==> config.mk <==
export PLATFORM = ihp-sg13g2
export DESIGN_NAME = register_dump
export DESIGN_NICKNAME = d
export VERILOG_FILES = /design/src/rtl/register_dump.sv
export SDC_FILE = /design/constraint.sdc
export NUM_CORES = 1
export LEC_CHECK = 0
export BUFFER_PORTS_ARGS = -buffer_cell sg13g2_buf_2
export CORE_UTILIZATION = 50
export CTS_CLUSTER_SIZE = 8
export DETAILED_ROUTE_END_ITERATION = 12
export GPL_TIMING_DRIVEN = 0
export PLACE_DENSITY = 0.86
export SLEW_MARGIN = 20
export SYNTH_ARGS = -nofsm -noshare
export SYNTH_HDL_FRONTEND = slang
export SYNTH_SLANG_ARGS = --single-unit
==> constraint.sdc <==
create_clock -name Clk -period 1.94 [get_ports Clk]
set_input_delay 0.388 -clock Clk [delete_from_list [all_inputs] [get_ports Clk]]
set_output_delay 0.388 -clock Clk [all_outputs]
set_load 0.01 [all_outputs]
==> src/rtl/register_dump.sv <==
// register_dump: snapshots eighteen inverted register bytes on request and
// streams them out in true polarity over a valid/ready byte interface,
// keeping a running modulo-256 sum of the bytes actually transferred.
module register_dump (
    input  logic        Clk,
    input  logic        notReset,
    input  logic        DumpReq,
    input  logic        Abort,
    input  logic [7:0]  notA,
    input  logic [7:0]  notF,
    input  logic [7:0]  notB,
    input  logic [7:0]  notC,
    input  logic [7:0]  notD,
    input  logic [7:0]  notE,
    input  logic [7:0]  notH,
    input  logic [7:0]  notL,
    input  logic [7:0]  notI,
    input  logic [7:0]  notR,
    input  logic [15:0] notPC,
    input  logic [15:0] notSP,
    input  logic [15:0] notIX,
    input  logic [15:0] notIY,
    output logic [7:0]  Dout,
    output logic        DoutValid,
    input  logic        DoutReady,
    output logic [4:0]  DoutIndex,
    output logic        DoutLast,
    output logic        Busy,
    output logic        Done,
    output logic [7:0]  DumpSum
);

    localparam int unsigned NUM_SLOTS = 18;
    localparam logic [4:0]  LAST_SLOT = 5'd17;

    typedef enum logic [1:0] {
        IDLE = 2'd0,
        SEND = 2'd1,
        DONE = 2'd2
    } state_t;

    state_t      state;
    state_t      next_state;
    logic        load;
    logic        xfer;
    logic [4:0]  slot;
    logic [7:0]  sum;
    logic [7:0]  snap    [NUM_SLOTS];
    logic [7:0]  snap_in [NUM_SLOTS];

    // Un-invert the live register inputs into slot order for capture.
    always_comb begin
        snap_in[0]  = ~notA;
        snap_in[1]  = ~notF;
        snap_in[2]  = ~notB;
        snap_in[3]  = ~notC;
        snap_in[4]  = ~notD;
        snap_in[5]  = ~notE;
        snap_in[6]  = ~notH;
        snap_in[7]  = ~notL;
        snap_in[8]  = ~notPC[15:8];
        snap_in[9]  = ~notPC[7:0];
        snap_in[10] = ~notSP[15:8];
        snap_in[11] = ~notSP[7:0];
        snap_in[12] = ~notIX[15:8];
        snap_in[13] = ~notIX[7:0];
        snap_in[14] = ~notIY[15:8];
        snap_in[15] = ~notIY[7:0];
        snap_in[16] = ~notI;
        snap_in[17] = ~notR;
    end

    // State register.
    // NOTE: sequential state uses non-blocking assignments so every flop
    // samples pre-edge values regardless of block evaluation order.
    always_ff @(posedge Clk or negedge notReset) begin
        if (!notReset) begin
            state <= IDLE;
        end else begin
            state <= next_state;
        end
    end

    // Next-state and datapath strobes; Abort takes priority over a transfer.
    // NOTE: every output of this block gets a default first so no path
    // through the case leaves a signal unassigned and infers a latch.
    always_comb begin
        next_state = state;
        load       = 1'b0;
        xfer       = 1'b0;
        case (state)
            IDLE: begin
                if (DumpReq && !Abort) begin
                    load       = 1'b1;
                    next_state = SEND;
                end
            end
            SEND: begin
                if (Abort) begin
                    next_state = IDLE;
                end else if (DoutReady) begin
                    xfer = 1'b1;
                    if (slot == LAST_SLOT) begin
                        next_state = DONE;
                    end
                end
            end
            DONE: begin
                next_state = IDLE;
            end
            default: begin
                next_state = IDLE;
            end
        endcase
    end

    // Snapshot capture, slot counter and running checksum.
    // NOTE: the snapshot array is reset along with the control state, so
    // it must stay a flop array rather than being mapped onto a RAM macro.
    always_ff @(posedge Clk or negedge notReset) begin
        if (!notReset) begin
            slot <= '0;
            sum  <= '0;
            for (int i = 0; i < NUM_SLOTS; i++) begin
                snap[i] <= '0;
            end
        end else if (load) begin
            slot <= '0;
            sum  <= '0;
            snap <= snap_in;
        end else if (xfer) begin
            sum  <= sum + Dout;
            slot <= (slot == LAST_SLOT) ? 5'd0 : slot + 5'd1;
        end
    end

    // Byte outputs are forced to zero whenever nothing is being offered.
    always_comb begin
        DoutValid = (state == SEND);
        Dout      = '0;
        DoutIndex = '0;
        DoutLast  = 1'b0;
        if (DoutValid) begin
            Dout      = snap[slot];
            DoutIndex = slot;
            DoutLast  = (slot == LAST_SLOT);
        end
    end

    assign Busy    = (state == SEND) || (state == DONE);
    assign Done    = (state == DONE);
    assign DumpSum = sum;

endmodule

==> impl_metrics.xml, run 1 <==
<?xml version="1.0" encoding="UTF-8"?>
<metrics>
  <group name="die">
    <metric name="core_region_area" unit="mm^2">0.0279</metric>
    <metric name="die_area" unit="mm^2">0.0412</metric>
    <metric name="die_x" unit="um">203</metric>
    <metric name="row_count" unit="">44</metric>
    <metric name="tap_cells" unit="">0</metric>
    <metric name="ios" unit="">174</metric>
    <metric name="floorplan.die.height" unit="um">203</metric>
    <metric name="initial_core_util" unit="%">50.7</metric>
  </group>
  <group name="drt">
    <metric name="drtAntennaViolNets" unit="">0</metric>
    <metric name="routed_wirelength" unit="um">37900</metric>
    <metric name="highest-signal-layer" unit="">Metal4</metric>
    <metric name="wl_metal3" unit="um">15800</metric>
    <metric name="drtIter0Drc" unit="">435</metric>
    <metric name="routed_via_density" unit="">6.79</metric>
    <metric name="detail_route.first_pass.iterations" unit="">5</metric>
    <metric name="metal4RoutedLength" unit="um">2580</metric>
    <metric name="routedLengthmetal2" unit="um">19500</metric>
    <metric name="drc_errors" unit="">0</metric>
    <metric name="detail_route.wl_per_cell" unit="um">35.5</metric>
    <metric name="vias" unit="">7243</metric>
  </group>
  <group name="power">
    <metric name="p_int" unit="mW">8.56</metric>
    <metric name="total_switching_power" unit="mW">2.20</metric>
    <metric name="power_per_cell_area" unit="mW/mm^2">583</metric>
    <metric name="report.power.total" unit="mW">10.8</metric>
    <metric name="vdd_drop_max" unit="mV">14.4</metric>
    <metric name="static_leakage" unit="nW">761</metric>
    <metric name="seqPwrFrac" unit="%">50.3</metric>
    <metric name="power_frac_clock" unit="%">33.2</metric>
    <metric name="switching_share" unit="%">20.4</metric>
    <metric name="power.share.combinational" unit="%">16.6</metric>
  </group>
  <group name="clocking">
    <metric name="cts_made_buffers" unit="">49</metric>
    <metric name="ctsHtreeMaxLevel" unit="">5</metric>
    <metric name="clock_sink_count" unit="">159</metric>
    <metric name="cts.clk_slew.worst_paths" unit="ns">0.03</metric>
    <metric name="tritoncts_clock_tree" unit="">done</metric>
    <metric name="cts.hold.buffers_added" unit="">0</metric>
    <metric name="max-clock-path-buffers" unit="">3</metric>
    <metric name="worst_skew_pair.late_latency" unit="ns">0.37</metric>
    <metric name="cts_root_buffer" unit="">sg13g2_buf_8</metric>
  </group>
  <group name="final_layout">
    <metric name="syn_to_final_growth" unit="%">30.5</metric>
    <metric name="num_antenna_cells" unit="">0</metric>
    <metric name="final.fill_count" unit="">1242</metric>
    <metric name="post_route_cells_drive_above_1_share" unit="%">26.6</metric>
    <metric name="layout.cells.non_filler" unit="">1067</metric>
    <metric name="nNetsFinal" unit="">1217</metric>
  </group>
  <group name="global_route">
    <metric name="grt.overflow.total" unit="">0</metric>
    <metric name="via_count_of_the_first_global_routing_pass" unit="">7233</metric>
    <metric name="initial_antenna_violation_count" unit="">0</metric>
    <metric name="global_route.usage.total" unit="%">12.1</metric>
    <metric name="grt_start_max_net_pins" unit="">17</metric>
    <metric name="first_pass_grt_wire_length" unit="um">55400</metric>
  </group>
  <group name="sta">
    <metric name="clock-skew-final" unit="ns">0.00572</metric>
    <metric name="final_setup_violating_endpoints" unit="">12</metric>
    <metric name="max_clock_freq" unit="GHz">0.437</metric>
    <metric name="final_cycle_utilization_of_the_critical_path" unit="%">118</metric>
    <metric name="worst-slew-pin-transition" unit="ns">0.263</metric>
    <metric name="max_fanout_violation_count" unit="">1</metric>
    <metric name="finalCriticalPeriod" unit="ns">2.29</metric>
    <metric name="postLayoutSetupSlackWorst" unit="ns">-0.346</metric>
    <metric name="hold_viol" unit="">0</metric>
    <metric name="max_slew_headroom_at_the_worst_pin" unit="%">89.5</metric>
    <metric name="number_of_max_slew_violations_in_the_final_report" unit="">0</metric>
    <metric name="rsz0062_at_grt" unit="">yes</metric>
  </group>
  <group name="critical_path">
    <metric name="startpoint_type" unit="">register</metric>
    <metric name="critPathArrivalTime" unit="ns">2.54</metric>
    <metric name="timing.critical_path.to_type" unit="">register</metric>
    <metric name="crit_required" unit="ns">2.20</metric>
    <metric name="worstPathMaxFanout" unit="">6</metric>
    <metric name="criticalPathCategory" unit="">register to register</metric>
  </group>
  <group name="logic_synthesis">
    <metric name="synth-seq-cells" unit="">159</metric>
    <metric name="yosysSeqAreaShare" unit="%">55.2</metric>
    <metric name="synthesized_area_fraction_occupied_by_ao_oa_aoi_and_oai_cells" unit="%">13.0</metric>
    <metric name="yosysUniqueCellTypes" unit="">35</metric>
    <metric name="mappedNetlistNets" unit="">891</metric>
    <metric name="combinational_family_with_the_most_area_after_synthesis" unit="">simple AND/OR/NAND/NOR gates</metric>
    <metric name="syn_inst_count" unit="">742</metric>
    <metric name="synth_mux_area_share" unit="%">11.3</metric>
    <metric name="synth-simple-area-share" unit="%">14.2</metric>
    <metric name="synth_area" unit="mm^2">0.0141</metric>
    <metric name="synth_xor_xnor_area_share" unit="%">0.822</metric>
    <metric name="ys.flop_type" unit="">sg13g2_dfrbpq_1</metric>
    <metric name="avgSynthCellArea" unit="um^2">19.0</metric>
    <metric name="synth-warning-count" unit="">1</metric>
  </group>
  <group name="placed_design">
    <metric name="globalplace.congestion" unit="">0.547</metric>
    <metric name="dpl.cell_count" unit="">989</metric>
    <metric name="portBuffers" unit="">173</metric>
    <metric name="place.detailed.hpwl" unit="um">28100</metric>
  </group>
  <group name="run">
    <metric name="max_cap_viols" unit="">0</metric>
  </group>
  <group name="status">
    <metric name="run_status" unit="">complete, but fails checks</metric>
    <metric name="violations" unit="">fanout limit, setup timing</metric>
  </group>
  <group name="worst_hold_path">
    <metric name="hold_path_class" unit="">primary input to register</metric>
  </group>
</metrics>
registers in the layout (all words and copies together), names as in the netlist:
| signal | flops |
|---|---|
| snap | 144 |
| DumpSum | 8 |
| slot | 5 |
| state | 2 |
per-layer routing:
layer,vias up,track usage (%)
Metal1,3403,-
Metal2,3460,31.2
Metal3,380,17.9
Metal4,0,0.920
Metal5,-,0
cell usage after synthesis, types with 5 or more instances:
library cell / number / area [um^2]
sg13g2_nor2_1: 16 / 116
sg13g2_nand4_1: 5 / 54.4
sg13g2_nand2b_1: 8 / 72.6
sg13g2_o21ai_1: 170 / 1540
sg13g2_dfrbpq_1: 159 / 7790
sg13g2_a21o_1: 6 / 76.2
sg13g2_and2_1: 16 / 145
sg13g2_nor2b_1: 6 / 54.4
sg13g2_a21oi_1: 5 / 45.4
sg13g2_buf_4: 7 / 102
sg13g2_nand3_1: 6 / 54.4
sg13g2_a221oi_1: 6 / 87.1
sg13g2_nand2_1: 166 / 1200
sg13g2_buf_1: 43 / 312
sg13g2_xnor2_1: 6 / 87.1
sg13g2_mux4_1: 30 / 1140
sg13g2_mux2_1: 25 / 454
sg13g2_inv_1: 14 / 76.2
sg13g2_a22oi_1: 7 / 75.9
sg13g2_buf_8: 7 / 165
worst paths after layout:
path | startpoint | endpoint | slack (ns) | cells past startpoint
min reg2reg | snap[33] | snap[33] | 0.28 | 2
max reg2reg | slot[0] | DumpSum[5] | -0.35 | 17
min in group asynchronous | notReset | snap[111] | 0.58 | 3
max | slot[0] | DumpSum[5] | -0.35 | 17
min | notD[6] | snap[110] | 0.15 | 2
max in group asynchronous | notReset | snap[106] | 0.60 | 6
worst max-delay path, stage by stage, from the launching register on:
cell             delay (ns)
sg13g2_dfrbpq_2        0.22
sg13g2_buf_16          0.09
sg13g2_buf_1           0.10
sg13g2_mux4_1          0.28
sg13g2_mux2_1          0.16
sg13g2_and2_1          0.10
sg13g2_a221oi_1        0.10
sg13g2_buf_2           0.14
sg13g2_a21oi_2         0.10
sg13g2_nor3_2          0.11
sg13g2_o21ai_1         0.09
sg13g2_buf_4           0.09
sg13g2_buf_1           0.08
sg13g2_buf_8           0.08
sg13g2_a21oi_2         0.07
sg13g2_xnor2_1         0.14
sg13g2_a21o_1          0.14
sg13g2_a21o_1          0.10
placed cells by master (no fill, tap or decap), drive strengths merged:
master and count:
a21o 6, a21oi 6, a221oi 6, a22oi 7
and2 16, and3 4, buf 384, dfrbpq 159
inv 17, mux2 25, mux4 30, nand2 166
nand2b 8, nand3 6, nand3b 4, nand4 5
nor2 18, nor2b 7, nor3 7, nor4 2
o21ai 170, or2 4, or3 1, or4 1
xnor2 6, xor2 2
final cells by class:
cell class,instances,area (um^2),share of cell area (%)
Sequential cell,159,7790,42.3
Buffer,55,677,3.67
Inverter,16,98.0,0.532
Clock inverter,1,5.44,0.0295
Multi-Input combinational cell,507,5610,30.4
Clock buffer,49,1500,8.16
Timing Repair Buffer,280,2750,14.9
cell families (layout without fill, tap and decap cells):
family | after synthesis | in the layout
buffers and inverters | 76 | 401
DFF | 159 | 159
muxes | 55 | 55
AOI/OAI and AO/OA | 195 | 195
and+or+nand+nor | 249 | 249
xor gates and xnor gates | 8 | 8
what timing repair did:
item                                    in CTS  in global routing
resized for setup                           51                 15
pin swaps                                   21                 20
endpoints found under the setup margin      22                 16
setup buffers                               23                 12
cloned                                       0                  0
power groups by stage:
stage / registers, mW / clock network (mW) / logic, mW
detailed placement: 5.42 / 0 / 1.52
CTS: 5.39 / 3.55 / 1.71
finish: 5.40 / 3.57 / 1.78
floorplan: 5.36 / 0 / 0.973
global route: 5.44 / 3.70 / 1.90
global placement: 5.42 / 0 / 1.41
through the flow:
| step | hold slack (ns) | instance area (um^2) | TNS, ns | util (%) | worst slack, ns |
|---|---|---|---|---|---|
| 2_1_floorplan | 0.260 | 14100 | 0 | - | 0.00218 |
| 3_3_place_gp | 0.270 | 15700 | -89.76 | 56.3 | -0.611 |
| 4_1_cts | 0.135 | 18300 | -1.98 | 65.5 | -0.265 |
| 6_report | 0.154 | 18400 | -2.42 | 66.2 | -0.346 |
| 5_1_grt | 0.124 | 18400 | -3.79 | 66.2 | -0.484 |
| 3_5_place_dp | 0.275 | 16200 | -15.78 | 58.2 | -1.47 |
Power figures use the tool's default switching activity.
==> run 2, diff against run 1 <==
PLACE_DENSITY = 0.83   (was 0.86)
SETUP_SLACK_MARGIN = 0.5   (was unset)
clock period = 2.9 ns   (was 1.94 ns; I/O delays follow)
==> run 2 against run 1 <==
The flow finishes with violations (fanout limit). Global-route usage fell by 0.37 points. Core utilization decreased by 0.21 points. Die area stayed put. Non-clock buffer count decreased by 1.
==> impl_metrics.xml, run 2 (same netlist as run 1, synthesis figures left out) <==
<?xml version="1.0" encoding="UTF-8"?>
<metrics>
  <group name="run">
    <metric name="max_cap_viols" unit="">0</metric>
  </group>
  <group name="final_layout">
    <metric name="largest_register_ffs" unit="">144</metric>
    <metric name="num_antenna_cells" unit="">0</metric>
    <metric name="layout.cells.non_filler" unit="">1066</metric>
    <metric name="largest_register" unit="">snap</metric>
    <metric name="layout.cells.most_common" unit="">sg13g2_buf_2</metric>
    <metric name="nNetsFinal" unit="">1216</metric>
    <metric name="post_route_cells_drive_above_1_share" unit="%">25.3</metric>
    <metric name="final_cell_mix" unit="">sg13g2_buf_2, sg13g2_o21ai_1, sg13g2_nand2_1</metric>
    <metric name="syn_to_final_growth" unit="%">30.1</metric>
  </group>
  <group name="clocking">
    <metric name="worst_skew_pair.late_latency" unit="ns">0.38</metric>
    <metric name="ctsHtreeMaxLevel" unit="">5</metric>
    <metric name="clock_sink_count" unit="">159</metric>
    <metric name="tritoncts_clock_tree" unit="">done</metric>
    <metric name="cts_root_buffer" unit="">sg13g2_buf_8</metric>
    <metric name="max-clock-path-buffers" unit="">3</metric>
    <metric name="cts.clk_slew.worst_paths" unit="ns">0.03</metric>
    <metric name="cts_made_buffers" unit="">49</metric>
  </group>
  <group name="sta">
    <metric name="max_slew_headroom_at_the_worst_pin" unit="%">88.9</metric>
    <metric name="hold_slack" unit="ns">0.281</metric>
    <metric name="max_clock_freq" unit="GHz">0.417</metric>
    <metric name="hold_viol" unit="">0</metric>
    <metric name="final_setup_violating_endpoints" unit="">0</metric>
    <metric name="number_of_max_slew_violations_in_the_final_report" unit="">0</metric>
    <metric name="final_cycle_utilization_of_the_critical_path" unit="%">82.7</metric>
    <metric name="clock-skew-final" unit="ns">0.0166</metric>
    <metric name="rsz0062_at_grt" unit="">yes</metric>
    <metric name="finalCriticalPeriod" unit="ns">2.40</metric>
    <metric name="max_fanout_violation_count" unit="">1</metric>
    <metric name="worst-slew-pin-transition" unit="ns">0.279</metric>
    <metric name="tns" unit="ns">0</metric>
  </group>
  <group name="drt">
    <metric name="detail_route.wl_per_cell" unit="um">34.4</metric>
    <metric name="drtAntennaViolNets" unit="">0</metric>
    <metric name="routed_via_density" unit="">6.61</metric>
    <metric name="vias" unit="">7048</metric>
    <metric name="routed_wirelength" unit="um">36700</metric>
    <metric name="detail_route.first_pass.iterations" unit="">4</metric>
    <metric name="drc_errors" unit="">0</metric>
    <metric name="drtIter0Drc" unit="">419</metric>
  </group>
  <group name="critical_path">
    <metric name="critPathArrivalTime" unit="ns">1.82</metric>
    <metric name="timing.critical_path.to_type" unit="">output pin</metric>
    <metric name="criticalPathCategory" unit="">register to output pin</metric>
    <metric name="worstPathMaxFanout" unit="">8</metric>
    <metric name="startpoint_type" unit="">register</metric>
    <metric name="crit_required" unit="ns">2.32</metric>
  </group>
  <group name="global_route">
    <metric name="initial_antenna_violation_count" unit="">0</metric>
    <metric name="grt_start_max_net_pins" unit="">17</metric>
    <metric name="via_count_of_the_first_global_routing_pass" unit="">7067</metric>
    <metric name="grt.overflow.total" unit="">0</metric>
    <metric name="global_route.usage.total" unit="%">11.7</metric>
    <metric name="first_pass_grt_wire_length" unit="um">53600</metric>
  </group>
  <group name="placed_design">
    <metric name="dpl.cell_count" unit="">989</metric>
    <metric name="globalplace.congestion" unit="">0.538</metric>
    <metric name="portBuffers" unit="">173</metric>
    <metric name="place.detailed.hpwl" unit="um">27900</metric>
  </group>
  <group name="die">
    <metric name="die_x" unit="um">203</metric>
    <metric name="die_area" unit="mm^2">0.0412</metric>
    <metric name="row_count" unit="">44</metric>
    <metric name="core_region_area" unit="mm^2">0.0279</metric>
    <metric name="floorplan.die.height" unit="um">203</metric>
    <metric name="ios" unit="">174</metric>
    <metric name="initial_core_util" unit="%">50.7</metric>
    <metric name="tap_cells" unit="">0</metric>
  </group>
  <group name="power">
    <metric name="vdd_drop_max" unit="mV">5.05</metric>
    <metric name="report.power.total" unit="mW">7.16</metric>
    <metric name="power_per_cell_area" unit="mW/mm^2">389</metric>
    <metric name="static_leakage" unit="nW">762</metric>
  </group>
  <group name="status">
    <metric name="run_status" unit="">complete, but fails checks</metric>
    <metric name="violations" unit="">fanout limit</metric>
  </group>
  <group name="worst_hold_path">
    <metric name="hold_path_class" unit="">register to register</metric>
  </group>
</metrics>
run 2: what timing repair did:
action	CTS	global route
setup buffers	2	25
cloned	0	0
hold buffers	0	0
setup endpoints to repair	17	9
pin swaps	2	3
gates resized for setup	30	18
run 2: path summary, 6_finish.rpt:
kind                       cells past startpoint  slack (ns)     start          to
max reg2reg                                   18        0.56   slot[0]  DumpSum[7]
max in group asynchronous                      6        1.26  notReset    snap[88]
min reg2reg                                    2        0.28  snap[67]    snap[67]
min                                            2        0.28  snap[67]    snap[67]
max                                           11        0.50   slot[0]     Dout[4]
min in group asynchronous                      3        0.73  notReset    snap[81]
run 2: layout make-up:
class                           count  area, um^2
Clock inverter                      1        5.44
Timing Repair Buffer              274        2620
Sequential cell                   159        7790
Multi-Input combinational cell    507        5570
Clock buffer                       49        1500
Inverter                           16        90.7
Fill cell                        1253        9490
Buffer                             60         787
run 2: per-stage QoR:
stage	area (um^2)	util (%)	setup WS (ns)
after floorplan	14100	-	0.946
after CTS	18000	64.5	0.405
after global placement	15700	56.3	0.148
after global routing	18400	65.9	0.398
final	18400	65.9	0.502
after detailed placement	16200	58.2	-0.499
run 2: routing by layer:
layer / vias up / wire length, um / global-route usage [%]
Metal5: - / 26 / 0
Metal4: 4 / 2070 / 0.595
Metal3: 288 / 15700 / 18.1
Metal2: 3363 / 18800 / 29.7
Metal1: 3393 / - / -
run 2: report_power, final:
group | internal [mW] | total (mW) | switching (mW)
combinational | 0.619 | 1.17 | 0.554
clock | 1.64 | 2.37 | 0.736
sequential | 3.47 | 3.61 | 0.141
total | 5.72 | 7.16 | 1.43
run 2: worst max-delay path, stage by stage, from the launching register on:
cell	delay, ns
sg13g2_dfrbpq_2	0.20
sg13g2_buf_16	0.08
sg13g2_buf_16	0.07
sg13g2_buf_16	0.07
sg13g2_buf_16	0.07
sg13g2_buf_16	0.06
sg13g2_buf_16	0.07
sg13g2_mux4_1	0.29
sg13g2_mux4_1	0.23
sg13g2_a21o_1	0.15
sg13g2_buf_8	0.09
sg13g2_buf_8	0.07
==> run 3, diff against run 2 <==
PLACE_DENSITY = 0.86   (was 0.83)
clock period = 2.1 ns   (was 2.9 ns; I/O delays follow)
==> run 3 against run 2 <==
The flow finishes with violations (fanout limit, setup timing). First-iteration DRC count up 19%. Sequential cell count unchanged. Clock power up 39%. Critical path type is now register to register. Design area up 2.6%. Largest cell class unchanged. Largest power group unchanged. Setup slack worse by 0.72 ns. Wire length up 5.1%.
==> impl_metrics.xml, run 3 (same netlist as run 1, synthesis figures left out) <==
<?xml version="1.0" encoding="UTF-8"?>
<metrics>
  <group name="status">
    <metric name="run_status" unit="">complete, but fails checks</metric>
    <metric name="violations" unit="">fanout limit, setup timing</metric>
  </group>
  <group name="clocking">
    <metric name="cts.hold.buffers_added" unit="">0</metric>
    <metric name="cts_root_buffer" unit="">sg13g2_buf_8</metric>
    <metric name="worst_skew_pair.late_latency" unit="ns">0.37</metric>
    <metric name="ctsHtreeMaxLevel" unit="">5</metric>
    <metric name="clock_sink_count" unit="">159</metric>
    <metric name="max-clock-path-buffers" unit="">3</metric>
    <metric name="cts.clk_slew.worst_paths" unit="ns">0.03</metric>
    <metric name="tritoncts_clock_tree" unit="">done</metric>
    <metric name="cts_made_buffers" unit="">49</metric>
  </group>
  <group name="global_route">
    <metric name="first_pass_grt_wire_length" unit="um">56100</metric>
    <metric name="initial_antenna_violation_count" unit="">0</metric>
    <metric name="grt.overflow.total" unit="">0</metric>
    <metric name="grt_start_max_net_pins" unit="">17</metric>
    <metric name="global_route.usage.total" unit="%">12.3</metric>
    <metric name="via_count_of_the_first_global_routing_pass" unit="">7288</metric>
  </group>
  <group name="run">
    <metric name="max_cap_viols" unit="">0</metric>
  </group>
  <group name="drt">
    <metric name="detail_route.wl_per_cell" unit="um">35.4</metric>
    <metric name="drtAntennaViolNets" unit="">0</metric>
    <metric name="detail_route.first_pass.iterations" unit="">5</metric>
    <metric name="routed_via_density" unit="">6.63</metric>
    <metric name="drc_errors" unit="">0</metric>
    <metric name="drtIter0Drc" unit="">497</metric>
    <metric name="vias" unit="">7209</metric>
    <metric name="routed_wirelength" unit="um">38500</metric>
  </group>
  <group name="sta">
    <metric name="final_setup_violating_endpoints" unit="">13</metric>
    <metric name="number_of_max_slew_violations_in_the_final_report" unit="">0</metric>
    <metric name="finalCriticalPeriod" unit="ns">2.32</metric>
    <metric name="rsz0062_at_grt" unit="">yes</metric>
    <metric name="clock-skew-final" unit="ns">0.00428</metric>
    <metric name="postLayoutSetupSlackWorst" unit="ns">-0.217</metric>
    <metric name="max_clock_freq" unit="GHz">0.432</metric>
    <metric name="hold_viol" unit="">0</metric>
    <metric name="hold_slack" unit="ns">0.188</metric>
    <metric name="max_fanout_violation_count" unit="">1</metric>
    <metric name="worst-slew-pin-transition" unit="ns">0.276</metric>
    <metric name="max_slew_headroom_at_the_worst_pin" unit="%">89.0</metric>
    <metric name="final_cycle_utilization_of_the_critical_path" unit="%">110</metric>
  </group>
  <group name="placed_design">
    <metric name="dpl.cell_count" unit="">989</metric>
    <metric name="postPlaceCellArea" unit="mm^2">0.0162</metric>
    <metric name="place.detailed.hpwl" unit="um">28500</metric>
    <metric name="dp_worst_setup_slack" unit="ns">-1.30</metric>
    <metric name="globalplace.congestion" unit="">0.532</metric>
    <metric name="portBuffers" unit="">173</metric>
  </group>
  <group name="critical_path">
    <metric name="startpoint_type" unit="">register</metric>
    <metric name="r2r-end" unit="">DumpSum[7]</metric>
    <metric name="critPathArrivalTime" unit="ns">2.55</metric>
    <metric name="criticalPathCategory" unit="">register to register</metric>
    <metric name="critical_path.slowest_cell" unit="">sg13g2_mux4_1</metric>
    <metric name="timing.critical_path.to_type" unit="">register</metric>
    <metric name="r2r_setup_slack" unit="ns">-0.22</metric>
    <metric name="path_cells" unit="">buf_16 &gt; buf_16 &gt; buf_16 &gt; buf_16 &gt; mux4_1 &gt; mux2_1 &gt; and2_1 &gt; a221oi_1 &gt; buf_2 &gt; o21ai_1 &gt; o21ai_1 &gt; o21ai_1 &gt; buf_4 &gt; buf_2 &gt; buf_8 &gt; a22oi_1 &gt; nor2_2 &gt; mux2_1 &gt; nand4_1</metric>
    <metric name="path_delay_family" unit="">buffers and inverters</metric>
    <metric name="crit_required" unit="ns">2.34</metric>
    <metric name="critical_path.n_buffers_inverters" unit="">8</metric>
    <metric name="cpMostUsedCell" unit="">sg13g2_buf_16</metric>
    <metric name="timing.reg2reg.worst_path_depth" unit="">19</metric>
    <metric name="worstPathMaxFanout" unit="">7</metric>
    <metric name="r2r-start" unit="">slot[0]</metric>
    <metric name="cp_slowest_stage_delay" unit="ns">0.26</metric>
  </group>
  <group name="worst_hold_path">
    <metric name="hold_path_class" unit="">primary input to register</metric>
    <metric name="min_delay_path_depth" unit="">2</metric>
    <metric name="min_delay_worst_endpoint" unit="">snap[45]</metric>
    <metric name="worst_hold_startpoint" unit="">notIX[13]</metric>
  </group>
  <group name="final_layout">
    <metric name="layout.cells.most_common" unit="">sg13g2_buf_2</metric>
    <metric name="num_antenna_cells" unit="">0</metric>
    <metric name="multi_input_gate_area" unit="mm^2">0.00561</metric>
    <metric name="area_used_by_sequential_logic_in_the_layout" unit="mm^2">0.00779</metric>
    <metric name="final_cell_mix" unit="">sg13g2_buf_2, sg13g2_o21ai_1, sg13g2_nand2_1</metric>
    <metric name="post_route_cells_drive_above_1_share" unit="%">28.8</metric>
    <metric name="finish.utilization" unit="%">67.6</metric>
    <metric name="nNetsFinal" unit="">1237</metric>
    <metric name="largest_register_ffs" unit="">144</metric>
    <metric name="final.fill_count" unit="">1232</metric>
    <metric name="syn_to_final_growth" unit="%">33.4</metric>
    <metric name="layout.cells.non_filler" unit="">1088</metric>
    <metric name="largest_register" unit="">snap</metric>
    <metric name="design_area" unit="mm^2">0.0188</metric>
  </group>
  <group name="power">
    <metric name="power_per_cell_area" unit="mW/mm^2">532</metric>
    <metric name="static_leakage" unit="nW">743</metric>
    <metric name="vdd_drop_max" unit="mV">8.55</metric>
  </group>
  <group name="die">
    <metric name="initial_core_util" unit="%">50.7</metric>
    <metric name="floorplan.die.height" unit="um">203</metric>
    <metric name="core_region_area" unit="mm^2">0.0279</metric>
    <metric name="ios" unit="">174</metric>
    <metric name="tap_cells" unit="">0</metric>
    <metric name="row_count" unit="">44</metric>
    <metric name="die_area" unit="mm^2">0.0412</metric>
    <metric name="die_x" unit="um">203</metric>
  </group>
</metrics>
[run 3: cell types whose count changed in the layout (fill, tap and decap cells not counted), moves of 3 or more]
cell and change:
sg13g2_buf_2 +19, sg13g2_buf_1 -8, sg13g2_buf_8 +6, sg13g2_buf_16 +3
sg13g2_inv_1 -3, sg13g2_nand2_1 -3, sg13g2_nand2_2 +3, sg13g2_nor2_1 -3
sg13g2_nor2_2 +3
[run 3: cell type report]
type,instances,area share (%)
repair buffers,295,15.8
multi-input cells,507,29.8
flip-flops and latches,159,41.4
inverters,16,0.549
plain buffers,60,4.44
clock buffers,50,8.02
clock inverters,1,0.0289
[run 3: report_power, final]
group          switching, mW  internal [mW]
sequential             0.198           4.79
combinational          0.811          0.941
clock                   1.02           2.26
total                   2.03           7.99
[run 3: how the worst max path moves through the flow]
| stage | start | endpoint | slack [ns] | cells past startpoint |
|---|---|---|---|---|
| global placement | notReset | snap[34] | -0.49 | 1 |
| floorplan | slot[0] | DumpSum[6] | 0.21 | 15 |
| global route | slot[0] | DumpSum[7] | -0.35 | 19 |
| detailed placement | slot[0] | DumpSum[6] | -1.30 | 17 |
| CTS | slot[0] | DumpSum[6] | -0.18 | 17 |
| finish | slot[0] | DumpSum[7] | -0.22 | 19 |
[run 3: what timing repair did]
item	4_1_cts	5_1_grt
resized for setup	67	34
cloned	0	0
endpoints found under the setup margin	27	94
setup buffers	33	15
pin swaps	19	17
[run 3: through the flow]
stage               total power [mW]  setup TNS, ns
floorplan                       5.85              0
global placement                6.31         -69.61
detailed placement              6.42         -11.89
CTS                             9.92          -1.34
global route                    10.3          -3.11
finish                          10.0          -1.76
[run 3: per-layer routing]
layer	track usage, %	vias up	routed length [um]
Metal5	0	-	1
Metal3	17.8	365	15900
Metal1	-	3445	-
Metal4	1.31	2	2930
Metal2	31.6	3397	19700
